## src/rtl/pc_fetch_unit.sv

```systemverilog
// pc_fetch_unit: program counter and fetch sequencer (IDLE/RUN/HALTED)
// in front of a combinational instruction memory.
//
// Ports:
//   clk, reset       clock, synchronous active-high reset
//   start            pulse: begin execution at START_PC
//   halt             halt instruction at current pc
//   stall            hold pc this cycle
//   branch_en        taken branch at current pc
//   branch_rel       1 = pc + signed LUT entry, 0 = absolute entry
//   branch_idx       branch-target LUT read index
//   lut_we/waddr/wdata  branch-target LUT write port
//   call_en, ret_en  (LINK_REG_EN only) call / return via link register
//   pc               fetch address
//   running, done    state == RUN, state == HALTED
//
// Optional feature macro: LINK_REG_EN (one-level link register).
module pc_fetch_unit #(
  parameter int unsigned      PC_W      = 8,
  parameter int unsigned      LUT_IDX_W = 4,
  parameter logic [PC_W-1:0]  START_PC  = '0
) (
  input  logic                 clk,
  input  logic                 reset,
  input  logic                 start,
  input  logic                 halt,
  input  logic                 stall,
  input  logic                 branch_en,
  input  logic                 branch_rel,
  input  logic [LUT_IDX_W-1:0] branch_idx,
  input  logic                 lut_we,
  input  logic [LUT_IDX_W-1:0] lut_waddr,
  input  logic [PC_W-1:0]      lut_wdata,
`ifdef LINK_REG_EN
  input  logic                 call_en,
  input  logic                 ret_en,
`endif
  output logic [PC_W-1:0]      pc,
  output logic                 running,
  output logic                 done
);

  localparam int LUT_N = 1 << LUT_IDX_W;

  typedef enum logic [1:0] {
    S_IDLE,
    S_RUN,
    S_HALTED
  } state_t;

  state_t          r_state;
  logic [PC_W-1:0] r_pc;
  logic            r_running;
  logic            r_done;
  logic [PC_W-1:0] r_lut [LUT_N];

  logic [PC_W-1:0] w_lut_rd;
  logic [PC_W-1:0] w_pc_inc;
  logic [PC_W-1:0] w_pc_rel;
  logic [PC_W-1:0] w_run_pc;

`ifdef LINK_REG_EN
  logic [PC_W-1:0] r_link;
`endif

  // Old LUT contents are read here; the write lands on the edge,
  // so a same-cycle branch sees the previous entry.
  assign w_lut_rd = r_lut[branch_idx];
  assign w_pc_inc = r_pc + PC_W'(1);
  // Same-width add wraps mod 2**PC_W, which equals adding the
  // sign-extended entry.
  assign w_pc_rel = r_pc + w_lut_rd;

  // Next pc while running and not halting.
  always_comb begin
    w_run_pc = w_pc_inc;
    if (stall) begin
      w_run_pc = r_pc;
`ifdef LINK_REG_EN
    end else if (ret_en) begin
      w_run_pc = r_link;
    end else if (call_en) begin
      w_run_pc = w_lut_rd;
`endif
    end else if (branch_en) begin
      w_run_pc = branch_rel ? w_pc_rel : w_lut_rd;
    end
  end

  always_ff @(posedge clk) begin
    if (reset) begin
      r_state   <= S_IDLE;
      r_pc      <= START_PC;
      r_running <= 1'b0;
      r_done    <= 1'b0;
    end else begin
      unique case (r_state)
        S_IDLE: begin
          if (start) begin
            r_state   <= S_RUN;
            r_pc      <= START_PC;
            r_running <= 1'b1;
          end
        end
        S_RUN: begin
          if (halt) begin
            r_state   <= S_HALTED;
            r_running <= 1'b0;
            r_done    <= 1'b1;
          end else begin
            r_pc <= w_run_pc;
          end
        end
        S_HALTED: begin
          if (start) begin
            r_state   <= S_RUN;
            r_pc      <= START_PC;
            r_running <= 1'b1;
            r_done    <= 1'b0;
          end
        end
        default: begin
          r_state   <= S_IDLE;
          r_pc      <= START_PC;
          r_running <= 1'b0;
          r_done    <= 1'b0;
        end
      endcase
    end
  end

  always_ff @(posedge clk) begin
    if (reset) begin
      for (int i = 0; i < LUT_N; i++) begin
        r_lut[i] <= '0;
      end
    end else if (lut_we) begin
      r_lut[lut_waddr] <= lut_wdata;
    end
  end

`ifdef LINK_REG_EN
  // Link captured only when the call actually wins arbitration.
  always_ff @(posedge clk) begin
    if (reset) begin
      r_link <= '0;
    end else if (r_state == S_RUN && !halt && !stall
                 && !ret_en && call_en) begin
      r_link <= w_pc_inc;
    end
  end
`endif

  assign pc      = r_pc;
  assign running = r_running;
  assign done    = r_done;

endmodule

```

## config.mk

```make
export PLATFORM = asap7
export DESIGN_NAME = pc_fetch_unit
export DESIGN_NICKNAME = d
export VERILOG_FILES = /design/src/rtl/pc_fetch_unit.sv
export SDC_FILE = /design/constraint.sdc
export NUM_CORES = 1
export LEC_CHECK = 0
export ABC_AREA = 1
export BUFFER_PORTS_ARGS = -buffer_cell BUFx4_ASAP7_75t_R
export CORE_UTILIZATION = 30
export CORNER = BC
export DETAILED_ROUTE_END_ITERATION = 6
export GPL_TIMING_DRIVEN = 0
export PLACE_DENSITY = 0.51
export REMOVE_ABC_BUFFERS = 1
export SLEW_MARGIN = 20
export SYNTH_ARGS = -nofsm -noshare
export SYNTH_HDL_FRONTEND = slang
export SYNTH_SLANG_ARGS = --single-unit
```

## constraint.sdc

```tcl
# times in ps, capacitances in fF
create_clock -name clk -period 540 [get_ports clk]
set_input_delay 27 -clock clk [delete_from_list [all_inputs] [get_ports clk]]
set_output_delay 27 -clock clk [all_outputs]
set_load 5 [all_outputs]
```

# --- Yosys cells after proc, flatten, opt, wreduce, memory -nomap -nowiden ---
# Memory sizes are Yosys's and may differ from the RTL's.
# Index checks and enable logic that the tools add are counted.
word_totals:
  ff_bits: 12
  mem_bits_rw: 128
  in_bits: 24
  out_inout_bits: 10
  elab_cells: 44
  memories: 1
op_classes:
  addsub: 2
  n_eq_ne: 7
  n_mux: 23
  n_bitwise: 1
  reduce_logical: 6
memory_table:
  columns: ["memory", "words", "width", "rd", "rd_ports_with_merged_regs", "write_ports", "line", "source"]
  rows:
  - ["r_lut", 16, 8, 1, 0, 16, "55", "logic [PC_W-1:0] r_lut [LUT_N];"]
ops:
  columns: ["cell", "n"]
  rows:
  - ["$mux 8", 6]
  - ["$pmux 8 s2", 1]
  - ["$mux 1", 10]
  - ["$add 8x1->8 const B", 1]
  - ["$add 8x8->8", 1]
  - ["$ne 2x2->1 const B", 4]
  - ["$reduce_or 8->1", 1]
  - ["$reduce_and 3->1", 2]
  - ["$mux 2", 2]
  - ["$mux 4", 1]
  - ["$pmux 2 s2", 1]
  - ["$pmux 1 s3", 1]
  - ["$eq 2x1->1 const B", 1]
  - ["$eq 2x2->1 const B", 1]
  - ["$logic_not 2->1", 1]
  - ["$ne 2x1->1 const B", 1]
  - ["$pmux 1 s2", 1]
  - ["$reduce_and 2->1", 1]
  - ["$reduce_or 2->1", 1]
  - ["$not 1->1", 1]

# --- Logic depth before layout (Yosys ltp) ---
# Gate-level depths: netlist (run 1).
# An unclocked memory read counts as a cell.
logic_depth:
  word_depth: 7
  depth_mapped: 18

# --- Least setup slack after synthesis (run 1) ---
# No wires, ideal clock.
synth_timing:
  path_kind: "input to register"
  startpoint: "input branch_idx[0]"
  endpoint: "register r_pc[6], in the netlist pc[6]"
  setup_ps: 13.9
  arrival_time_ps: 262.7
  path_slack_ps: 263.4
  cell_stages: 16
  n_path_buf: 3
  cell_sequence: "BUFx6f > INVx6 > BUFx12f > BUFx3 > AOI211x1 > OAI21x1 > NOR2x1 > NOR2x1 > FAx1 > NAND3x2 > NOR2x2 > NOR2x1 > NAND2x1 > AOI21x1 > OAI21x1 > AOI21x1"
synth_between:
  elab_chain_cells: 7
synth_rtl:
  columns: ["element", "line", "source"]
  rows:
  - ["start: declaration", "30", "input logic [LUT_IDX_W-1:0] branch_idx,"]
  - ["$mem_v2 16x8 (*)", null, null]
  - ["$add 8x8->8", "72", "assign w_pc_rel = r_pc + w_lut_rd;"]
  - ["$mux 8 (*)", "86", "w_run_pc = branch_rel ? w_pc_rel : w_lut_rd;"]
  - ["$mux 8 (*)", "85", "end else if (branch_en) begin"]
  - ["$mux 8 (*)", "77", "if (stall) begin"]
  - ["$mux 8 (*)", "106", "if (halt) begin"]
  - ["$pmux 8 s2 (*)", "97", "unique case (r_state)"]
  - ["end signal: assignment", "111", "r_pc <= w_run_pc;"]
  - ["end: declaration", "52", "logic [PC_W-1:0] r_pc;"]
# Every way passes the cells marked *; elsewhere a longest branch is shown, timed or not. The select of a mux whose other input is x is not followed.
# A chain may end at the register's enable or synchronous reset.

# --- Worst setup path in the final report (run 1) ---
layout_timing:
  startpoint: "input branch_idx[0]"
  endpoint: "register r_pc[4], in the netlist pc[4]"
# Same word-level chain as after synthesis.

==> results.md, run 1 <==
* Tot GR Track Use at 0.07370
* Most numerous cell in the Yosys netlist: INVx1
* Post-route minimum period at 391.0 ps
* CP arrival at 437 ps
* Worst endpoint required time at 586 ps
* Mapped Cells at 944
* RePlAce Congestion at 0.5299
* Power per cell area at 8254 nW/um^2
* Synthesis warning total at 1
* CP Class: in2reg
* M4 routed WL at 160 microns
* Ant diodes at 0
* Starting density of the core at 0.3045
* CTS Root Cell: BUFx4
* Reg2reg path depth at 13
* Die Wd at 21.42 microns
* Num CTS Buffers at 17
* RSZ-0062 raised after global routing: false
* Clock sink count at between 100 and 150
* Worst R2R Start: r_lut[0][1]
* Vias in the first global route at around 7300
* Clock H-tree levels at 4
* Rel. slew slack at 0.3239
* Pin count of the biggest net entering global routing at between 70 and 80
* Rows at 71
* Avg Inst Size Synth at 0.1199 sq um
* DRT Pass-1 Iters at 4
* Detailed-route wire length per cell at approximately 2.5 microns
* Maximum VDD drop at approximately 2.8 mV
* Core Area at 371.6 sq um
* Synth area leaders: DFFHQNx1, AO32x1, AOI21x1
* Post-DP HPWL at 1636 microns
* Die Y at 21.42 microns
* Hold EP: pc[7]
* Worst setup SP type: primary input
* Fraction of layout cells with a size suffix above 1 at 0.1489
* Synth async-reset ratio at 0
* Status: completed
* First-pass GRT wire length at 4150 microns
* Yosys cell types at 35
* Period Utilization, post-route at 0.7241
* DRT Wirelength at 2761 microns
* Die area at ~460 sq um
* DRC errors left at 0
* Leakage at 0.07144 uW
* GR Overflow Total at 0
* HP Start: reset
* Worst Path Max Fanout at 71
* Via density at about 7.6
* Final Hold Vio Count at 0
* Yosys reg bits at 139
* I/O Buffers at 33
* Synth top area share at 0.3582
* Clk_skew at 4.582 ps
* Clock transition at path regs at 13 ps
* Hold path depth at 3
* Clock buffer depth at 2
* Worst reg2reg path endpoint: pc[4]
* Top cell type by total area after synthesis: DFFHQNx1
* Via count at 8326
* Max-slew violation count at 0
* Tot Pwr at between 1000 and 1500 uW
* Hold WC Path Type: in2reg
* Top_reg_cell synth: DFFHQNx1
* Final Net Count at 959
* Flop2flop setup slack at 268 ps
* M3 WL at 1372 microns
* Worst-skew pair later-pin latency at 65 ps
* Max Fclk at 2.557 GHz
* Seq/Total Area, Yosys at 0.3582
* Routed Antenna Nets at 0
* Worst Max-Slew Pin Slew at 216.4 ps
* Worst setup EP type: register
* Wl on M2 at 1199 microns
* # setup viols final at 0
* Setup TNS at 0 ps
* Area growth syn-to-layout at 7.666%
* CTS tree: done
* Post-Syn Area at around 110 sq um
* Max_cap viols at 0
* Initial DRC count at 139
* IO Pins at 34
* Top post-synthesis cells by count: INVx1, DFFHQNx1, AO32x1
[area by class of cell]
class                   count  area, sq um
flip-flops and latches    139        40.53
multi-input cells         538        57.15
well taps                 142        4.141
fillers                  1743        249.8
clock inverters             9        2.056
repair buffers             45        4.243
clock buffers              23        5.103
inverters                 193        8.602
[critical path: stages]
cell and delay [ps]:
BUFx4 40, INVx6 76, AOI211x1 37, OAI21x1 20, NOR2x1 23, NOR2x1 21
FAx1 36, NAND3x2 26, NAND2x1 12, AOI21x1 10, OA21x2 17, OAI21x1 8
AOI21x1 12
[registers in the layout (all words and copies together), names as in the netlist]
register,flops
done,1
pc,8
r_lut,128
r_state,2
[per-layer routing]
layer  vias to the layer above  part of all wire  global-route usage
M1                        3201                 -                   -
M2                        4756              0.43              0.1801
M3                         340              0.50              0.1487
M4                          29             0.058             0.01590
M5                           0             0.011             0.01186
M6                           0                 0                   0
M7                           -                 0                   0
[placed cells by master (no fill, tap or decap), types with 8 or more instances in the layout]
cell type,instances
INVx1,188
DFFHQNx1,139
AO32x1,131
AOI21x1,77
OAI21x1,68
NOR2x1,67
AO21x1,61
NAND2x1,53
BUFx4,34
AND2x2,28
BUFx10,16
OA21x2,15
BUFx2,13
AND3x1,8
[per-stage QoR]
stage / utilization / cell area, sq um / hold WS, ps / instances / setup slack [ps]
6_report: 0.3278 / 121.8 / 1.780 / 1089 / 149.0
3_5_place_dp: 0.3062 / 113.8 / 43.01 / 1045 / 128.8
3_3_place_gp: 0.3062 / 113.8 / 42.71 / 1045 / 132.3
5_1_grt: 0.3278 / 121.8 / 0.5650 / 1089 / 142.3
4_1_cts: 0.3278 / 121.8 / 0.7400 / 1089 / 189.6
2_1_floorplan: - / 106.3 / 21.73 / 870 / 244.4
[cell families after synthesis]
logic type	synth area share
AOI/OAI and AO/OA	0.3538
xor gates and xnor gates	0.004252
adders and majority gates	0.002964
buffers and inverters	0.1367
DFF	0.3582
and+or+nand+nor	0.1441
[power breakdown]
group	internal [uW]	leakage, uW	switching, uW
logic	46.0	0.0428	87.8
clock network	282	0.00575	189
registers	396	0.0229	3.36
[how the worst max path moves through the flow]
stage,startpoint,end,slack [ps]
global placement,branch_idx[2],pc[4],132
CTS,branch_idx[0],pc[4],190
floorplan,branch_idx[2],pc[6],244
detailed placement,branch_idx[0],pc[1],129
global route,branch_idx[0],pc[6],142
finish,branch_idx[0],pc[4],149
[what timing repair did]
| action | CTS | global route |
|---|---|---|
| hold buffers | 12 | 0 |
| hold endpoints to repair | 135 | 0 |
| setup buffers | 0 | 0 |
| endpoints found under the setup margin | 0 | 0 |
| gates resized for setup | 0 | 0 |
No activity file was read; power rests on OpenSTA's default activity.
==> inputs of run 2 (changes only) <==
Settings changed: ABC_AREA 1 to 0.
Clock period 540 ps to 360 ps, I/O delays scaled along.
==> run 2 against run 1 <==
Effect of this change: core utilization rose by 0.32 points; sequential share of layout area fell by 0.23 points; synthesized area fell by 0.21%; cell area rose by 0.68%; hold slack improved by 2.5 ps; highest routed layer unchanged; global-route usage fell by 0.70 points; via count fell by 5.3%; non-clock buffer count rose by 22; combinational power rose by 53%.
==> results.md, run 2 <==
* Pin count of the biggest net entering global routing at 75 (was 72)
* Worst setup SP type: primary input (unchanged)
* DRT Wirelength at 2513 microns (was 2761 microns)
* GR Overflow Total at 0 (unchanged)
* Inst Count DP at 998 (was 1045)
* Clock sink count at 139 (unchanged)
* Final Hold Vio Count at 0 (unchanged)
* Fraction of layout cells with a size suffix above 1 at 0.3536 (was 0.1489)
* Max_cap viols at 0 (unchanged)
* Post CTS Setup Buffer Count at 0 (unchanged)
* Area growth syn-to-layout at 8.625% (was 7.666%)
* Cell Count, Final, Fillers Out at 1061 (was 1089)
* Vias in the first global route at 7029 (was 7348)
* Via count at 7881 (was 8326)
* Power per cell area at 11780 nW/um^2 (was 8254 nW/um^2)
* Max-slew violation count at 0 (unchanged)
* Die Y at 21.40 microns (was 21.42 microns)
* Layout Utilization at 0.3310 (was 0.3278)
* Synth area leaders: DFFHQNx1, OA21x2, OAI21x1 (was DFFHQNx1, AO32x1, AOI21x1)
* Post_cts resized at 0 (unchanged)
* Yosys reg bits at 139 (unchanged)
* CP arrival at 389 ps (was 437 ps)
* Maximum VDD drop at 4.108 mV (was 2.791 mV)
* Grt M4 use at 0.01666 (was 0.01590)
* M2 GRT Util at 0.1609 (was 0.1801)
* Biggest register: r_lut (unchanged)
* RePlAce Congestion at 0.5435 (was 0.5299)
* Number of flip-flops in the largest register at 128 (unchanged)
* Core Area at 370.6 sq um (was 371.6 sq um)
* Worst setup EP type: register (unchanged)
* Num CTS Buffers at 17 (unchanged)
* Clock buffer depth at 2 (unchanged)
* Hold buffer count at cts at 30 (was 12)
* CTS Root Cell: BUFx4 (unchanged)
* Hold Slack at 4.239 ps (was 1.780 ps)
* Top_reg_cell synth: DFFHQNx1 (unchanged)
* Routed Antenna Nets at 0 (unchanged)
* Post-DP HPWL at 1579 microns (was 1636 microns)
* Worst Path Max Fanout at 74 (was 71)
* Top Usage Layer GRT: M2 (unchanged)
* Die Wd at 21.40 microns (was 21.42 microns)
* Hold path depth at 4 (was 3)
* Synthesis warning total at 1 (unchanged)
* Most frequent cells in the layout: DFFHQNx1, OA21x2, OAI21x1 (was INVx1, DFFHQNx1, AO32x1)
* I/O Buffers at 33 (unchanged)
* Hold EP: r_lut[9][0] (was pc[7])
* Top post-synthesis cells by count: DFFHQNx1, OA21x2, OAI21x1 (was INVx1, DFFHQNx1, AO32x1)
* Hold WC Path Type: in2reg (unchanged)
* DRC errors left at 0 (unchanged)
* Post-route minimum period at 338.5 ps
* Final Net Count at 931 (was 959)
* Status: completed (unchanged)
* Top cell type by total area after synthesis: DFFHQNx1 (unchanged)
* Setup TNS at 0 ps (unchanged)
* M3 global-route usage at 0.1327 (was 0.1487)
* CTS tree: done (unchanged)
* RSZ-0062 raised after global routing: false (unchanged)
* Seq/Total Area, Yosys at 0.3589 (was 0.3582)
* Worst endpoint required time at 410 ps (was 586 ps)
* Most common cell after layout, fill and taps aside: DFFHQNx1 (was INVx1)
* # setup viols final at 0 (unchanged)
* Initial DRC count at 165 (was 139)
* Via density at 7.428 (was 7.646)
* Rows at 71 (unchanged)
* Starting density of the core at 0.3047 (was 0.3045)
* Tot GR Track Use at 0.06672 (was 0.07370)
* Worst reg2reg path endpoint: pc[6] (was pc[4])
* Worst Max-Slew Pin Slew at 171.3 ps (was 216.4 ps)
* Clk_skew at 4.694 ps (was 4.582 ps)
* Most numerous cell in the Yosys netlist: DFFHQNx1 (was INVx1)
* Avg Inst Size Synth at 0.1260 sq um (was 0.1199 sq um)
* Detailed-route wire length per cell at 2.369 microns (was 2.535 microns)
* IO Pins at 34 (unchanged)
* Worst-skew pair later-pin latency at 64 ps (was 65 ps)
* Yosys cell types at 43 (was 35)
* Synth async-reset ratio at 0 (unchanged)
* Die area at 458.0 sq um (was 458.9 sq um)
* Final instance area at 122.7 sq um (was 121.8 sq um)
* Leakage at 0.08279 uW (was 0.07144 uW)
* Max Fclk at between 2 and 3 GHz
* Post-Syn Area at 112.9 sq um (was 113.2 sq um)
* DRT Pass-1 Iters at 4 (unchanged)
* Rel. slew slack at 0.4648 (was 0.3239)
* Ant diodes at 0 (unchanged)
* Period Utilization, post-route at 0.9404
* Reg2reg path depth at 15 (was 13)
* First-pass GRT wire length at 3811 microns (was 4150 microns)
* Worst R2R Start: r_lut[6][0] (was r_lut[0][1])
* Synth top area share at 0.3589 (was 0.3582)
* Flop2flop setup slack at 24 ps (was 268 ps)
* HP Start: lut_wdata[0] (was reset)
* Clock transition at path regs at 13 ps (about the same)
* Mapped Cells at 896 (was 944)
* CP Class: in2reg (unchanged)
* Dpl cell area at 114.6 sq um (was 113.8 sq um)
* Clock H-tree levels at 4 (unchanged)
[run 2: routing by layer]
metal | vias to the layer above | wire length (microns)
M6 | 0 | 0
M4 | 35 | 124
M5 | 0 | 42
M1 | 3131 | -
M7 | - | 0
M2 | 4458 | 1128
M3 | 257 | 1218
[run 2: cell families (layout without fill, tap and decap cells)]
| logic type | count (synthesis) | in the layout | synth area share |
|---|---|---|---|
| AOI/OAI and AO/OA | 365 | 365 | 0.3515 |
| xor gates and xnor gates | 12 | 12 | 0.01730 |
| adders and majority gates | 3 | 3 | 0.004132 |
| buffers and inverters | 160 | 183 | 0.09374 |
| DFF | 139 | 139 | 0.3589 |
| and+or+nand+nor | 217 | 217 | 0.1744 |
[run 2: power breakdown]
part | total (uW) | internal, uW | leakage, uW | switching, uW
registers | 609 | 601 | 0.0229 | 8.78
logic | 205 | 96.4 | 0.0550 | 109
clock network | 630 | 350 | 0.00495 | 280
[run 2: worst max path at each step]
stage / from / to / slack (ps) / cells after the start
after detailed placement: branch_idx[0] / pc[6] / -38 / 15
after global placement: reset / r_lut[9][1] / -44 / 7
after global routing: branch_idx[0] / pc[6] / 11 / 16
after CTS: branch_idx[0] / pc[6] / 16 / 16
final: branch_idx[0] / pc[6] / 21 / 15
after floorplan: pc[0] / pc[6] / 50 / 12
[run 2: through the flow]
stage                     power (uW)  worst slack, ps
after floorplan                758.4            50.03
after global placement         822.2           -44.37
after detailed placement       826.8           -37.52
after CTS                       1454            16.03
after global routing            1481            10.66
final                           1445            21.45
[run 2: cell type report]
type                            count  area [sq um]
Sequential cell                   139         40.53
Multi-Input combinational cell    597         61.80
Clock buffer                       20         4.155
Clock inverter                     12         1.633
Inverter                           84         3.805
Fill cell                        1743         247.9
Timing Repair Buffer               67         6.590
Tap cell                          142         4.141
[run 2: worst max-delay path, stage by stage]
cell and delay (ps):
BUFx4 39, AND2x2 38, AO21x1 19, AOI22x1 13, AND3x1 27, NOR2x1 18
FAx1 31, OA33x2 27, AO32x1 24, AOI22x1 14, MAJx2 23, XNOR2x1 15
OA222x2 21, BUFx2 14, OAI21x1 8
==> inputs of run 3 (changes only) <==
Settings changed: CORE_ASPECT_RATIO from default to 1.75, CORE_UTILIZATION 30 to 40, PLACE_DENSITY 0.51 to 0.62, TNS_END_PERCENT from default to 30.
==> run 3 against run 2 <==
Effect of this change: clock skew is 3.7 ps higher; non-clock buffer count is 7 lower; via count is 1.5% lower; die area is 22% lower; core utilization is 12 points higher; final cell count is 1.4% higher; setup slack worse by 18 ps; clock power is 51% higher; critical endpoint unchanged; critical path type unchanged; critical path depth is 1 lower.
==> results.md, run 3 (synthesis results as in run 2) <==
* Status: completed (unchanged)
* Hold WC Path Type: in2reg (unchanged)
* Wl on M2 at 850 microns (was 1128 microns)
* Setup TNS at 0 ps (unchanged)
* IO Pins at 34 (unchanged)
* Most frequent cells in the layout: DFFHQNx1, OA21x2, OAI21x1 (unchanged)
* GR Overflow Total at 0 (unchanged)
* Worst setup EP type: register (unchanged)
* Area growth syn-to-layout at 11.00% (was 8.625%)
* Crit path max-delay family: compound AO/OA/AOI/OAI gates (unchanged)
* Fraction of layout cells with a size suffix above 1 at 0.3487 (was 0.3536)
* Initial DRC count at 143 (was 165)
* CP arrival at 400 ps (was 389 ps)
* Vias in the first global route at 7130 (was 7029)
* Starting density of the core at 0.4036 (was 0.3047)
* Via density at 7.213 (was 7.428)
* Clock sink count at 139 (unchanged)
* Max_cap viols at 0 (unchanged)
* I/O Buffers at 33 (unchanged)
* M3 WL at 1412 microns (was 1218 microns)
* Final Net Count at 924 (was 931)
* Clock transition at path regs at 12 ps (was 13 ps)
* Layout Utilization at 0.4480 (was 0.3310)
* Rel. slew slack at 0.3320 (was 0.4648)
* Reg2reg path depth at 14 (was 15)
* Worst Max-Slew Pin Slew at 213.8 ps (was 171.3 ps)
* Routed Antenna Nets at 0 (unchanged)
* # setup viols final at 0 (unchanged)
* Sw Share at 0.2265 (was 0.2751)
* Post-DP HPWL at 1647 microns (was 1579 microns)
* Crit path largest cell delay at 48 ps (was 39 ps)
* Number of flip-flops in the largest register at 128 (unchanged)
* Post-route minimum period at 356.2 ps (was 338.5 ps)
* Period Utilization, post-route at 0.9894 (was 0.9404)
* RePlAce Congestion at 0.5542 (was 0.5435)
* Clock buffer depth at 2 (unchanged)
* Comb power frac at 0.115 (was 0.142)
* CP max stage cell: AND2x2 (was BUFx4)
* Core Area at 279.8 sq um (was 370.6 sq um)
* Worst endpoint required time at 404 ps (was 410 ps)
* CTS Root Cell: BUFx8 (was BUFx4)
* Hold buffer count at cts at 22 (was 30)
* Post_cts resized at 0 (unchanged)
* Worst setup SP type: primary input (unchanged)
* First-pass GRT wire length at 3730 microns (was 3811 microns)
* Die Y at 24.23 microns (was 21.40 microns)
* CP Depth at 14 (was 15)
* CTS tree: done (unchanged)
* DRC errors left at 0 (unchanged)
* Clk_skew at 8.418 ps (was 4.694 ps)
* Num CTS Buffers at 17 (unchanged)
* Sequential share of power at 0.347 (was 0.422)
* Most common cell after layout, fill and taps aside: DFFHQNx1 (unchanged)
* Clk pwr share at 0.538 (was 0.436)
* Ant diodes at 0 (unchanged)
* Detailed-route wire length per cell at 2.252 microns (was 2.369 microns)
* Biggest register: r_lut (unchanged)
* Most frequent CP cell: AO32x1 (was AOI22x1)
* Post CTS Setup Buffer Count at 0 (unchanged)
* Die area at 356.2 sq um (was 458.0 sq um)
* RSZ-0062 raised after global routing: false (unchanged)
* Cell Chain, Critical Path: BUFx4, AND2x2, AO22x1, NOR2x1, AO32x1, INVx1, FAx1, OA33x2, AO32x1, AOI22x1, MAJx2, XNOR2x1, OA222x2, OAI21x1 (was BUFx4, AND2x2, AO21x1, AOI22x1, AND3x1, NOR2x1, FAx1, OA33x2, AO32x1, AOI22x1, MAJx2, XNOR2x1, OA222x2, BUFx2, OAI21x1)
* Hold path depth at 3 (was 4)
* M4 routed WL at 106 microns (was 124 microns)
* Worst Path Max Fanout at 74 (unchanged)
* Final Hold Vio Count at 0 (unchanged)
* Power per cell area at 14080 nW/um^2 (was 11780 nW/um^2)
* Pin count of the biggest net entering global routing at 75 (unchanged)
* Clock H-tree levels at 4 (unchanged)
* Buf+Inv Stages, Crit Path at 2 (unchanged)
* Tot GR Track Use at 0.08467 (was 0.06672)
* P_int at 1365 uW (was 1047 uW)
* Via count at 7761 (was 7881)
* CP Class: in2reg (unchanged)
* Max-slew violation count at 0 (unchanged)
* Maximum VDD drop at 5.863 mV (was 4.108 mV)
* Sw power at 399.9 uW (was 397.5 uW)
* DRT Wirelength at 2423 microns (was 2513 microns)
* Leakage at 0.08569 uW (was 0.08279 uW)
* Rows at 82 (was 71)
* DRT Pass-1 Iters at 4 (unchanged)
* Die Wd at 14.70 microns (was 21.40 microns)
* Max Fclk at 2.808 GHz (was 2.954 GHz)
* Worst-skew pair later-pin latency at 63 ps (was 64 ps)
## run 3: cell types whose count changed in the layout (fill, tap and decap cells not counted)
cell | before | now
BUFx10 | 16 | 0
BUFx16f | 3 | 18
BUFx2 | 31 | 26
BUFx12 | 1 | 4
BUFx24 | 1 | 4
INVx6 | 3 | 0
CKINVDCx5p33 | 2 | 0
INVx5 | 2 | 0
BUFx4 | 34 | 33
BUFx4f | 1 | 2
BUFx8 | 0 | 1
INVx8 | 2 | 1
## run 3: layout make-up
class | count | area [sq um]
clock inverters | 4 | 0.2916
multi-input cells | 597 | 61.80
well taps | 164 | 4.782
fillers | 1380 | 154.4
inverters | 84 | 3.805
clock buffers | 28 | 8.296
repair buffers | 60 | 5.832
flip-flops and latches | 139 | 40.53
## run 3: final timing paths
kind,endpoint,slack [ps],start
worst max-delay path,pc[6],4,branch_idx[0]
worst min-delay path,r_lut[12][2],0.3,lut_wdata[2]
worst max register to register,pc[6],33,r_lut[3][0]
worst min register to register,r_lut[3][2],46,r_lut[3][2]
## run 3: layer usage
layer,vias up,part of all wire,GRT usage
M1,3116,-,-
M2,4390,0.35,0.1611
M3,217,0.58,0.2021
M4,38,0.044,0.01736
M5,0,0.022,0.02411
M6,0,0,0
M7,-,0,0
## run 3: worst reg2reg max path, stage by stage (launching register included)
cell      delay, ps
DFFHQNx1         39
AND2x2           19
AO21x1           16
AO22x1           21
NOR2x1           15
AO32x1           29
INVx1            12
FAx1             28
OA33x2           28
AO32x1           25
AOI22x1          14
MAJx2            23
XNOR2x1          15
OA222x2          22
OAI21x1           9
## run 3: metrics by stage
stage / hold WS [ps] / std cells / power (uW) / setup slack [ps] / cell area [sq um]
after floorplan: 12.73 / 820 / 758.4 / 50.03 / 106.1
after global placement: 44.77 / 1017 / 821.9 / -44.08 / 114.3
after detailed placement: 45.37 / 1019 / 825.4 / -39.82 / 114.9
after CTS: 0.03738 / 1073 / 1772 / 20.41 / 125.1
after global routing: 0.8039 / 1076 / 1799 / 4.222 / 125.3
final: 0.2632 / 1076 / 1765 / 3.832 / 125.3
## run 3: power by group through the flow
stage / clock network (uW) / logic (uW) / registers [uW]
floorplan: 0 / 131 / 628
global placement: 0 / 194 / 628
detailed placement: 0 / 197 / 628
CTS: 957 / 202 / 612
global route: 976 / 212 / 612
finish: 950 / 204 / 612
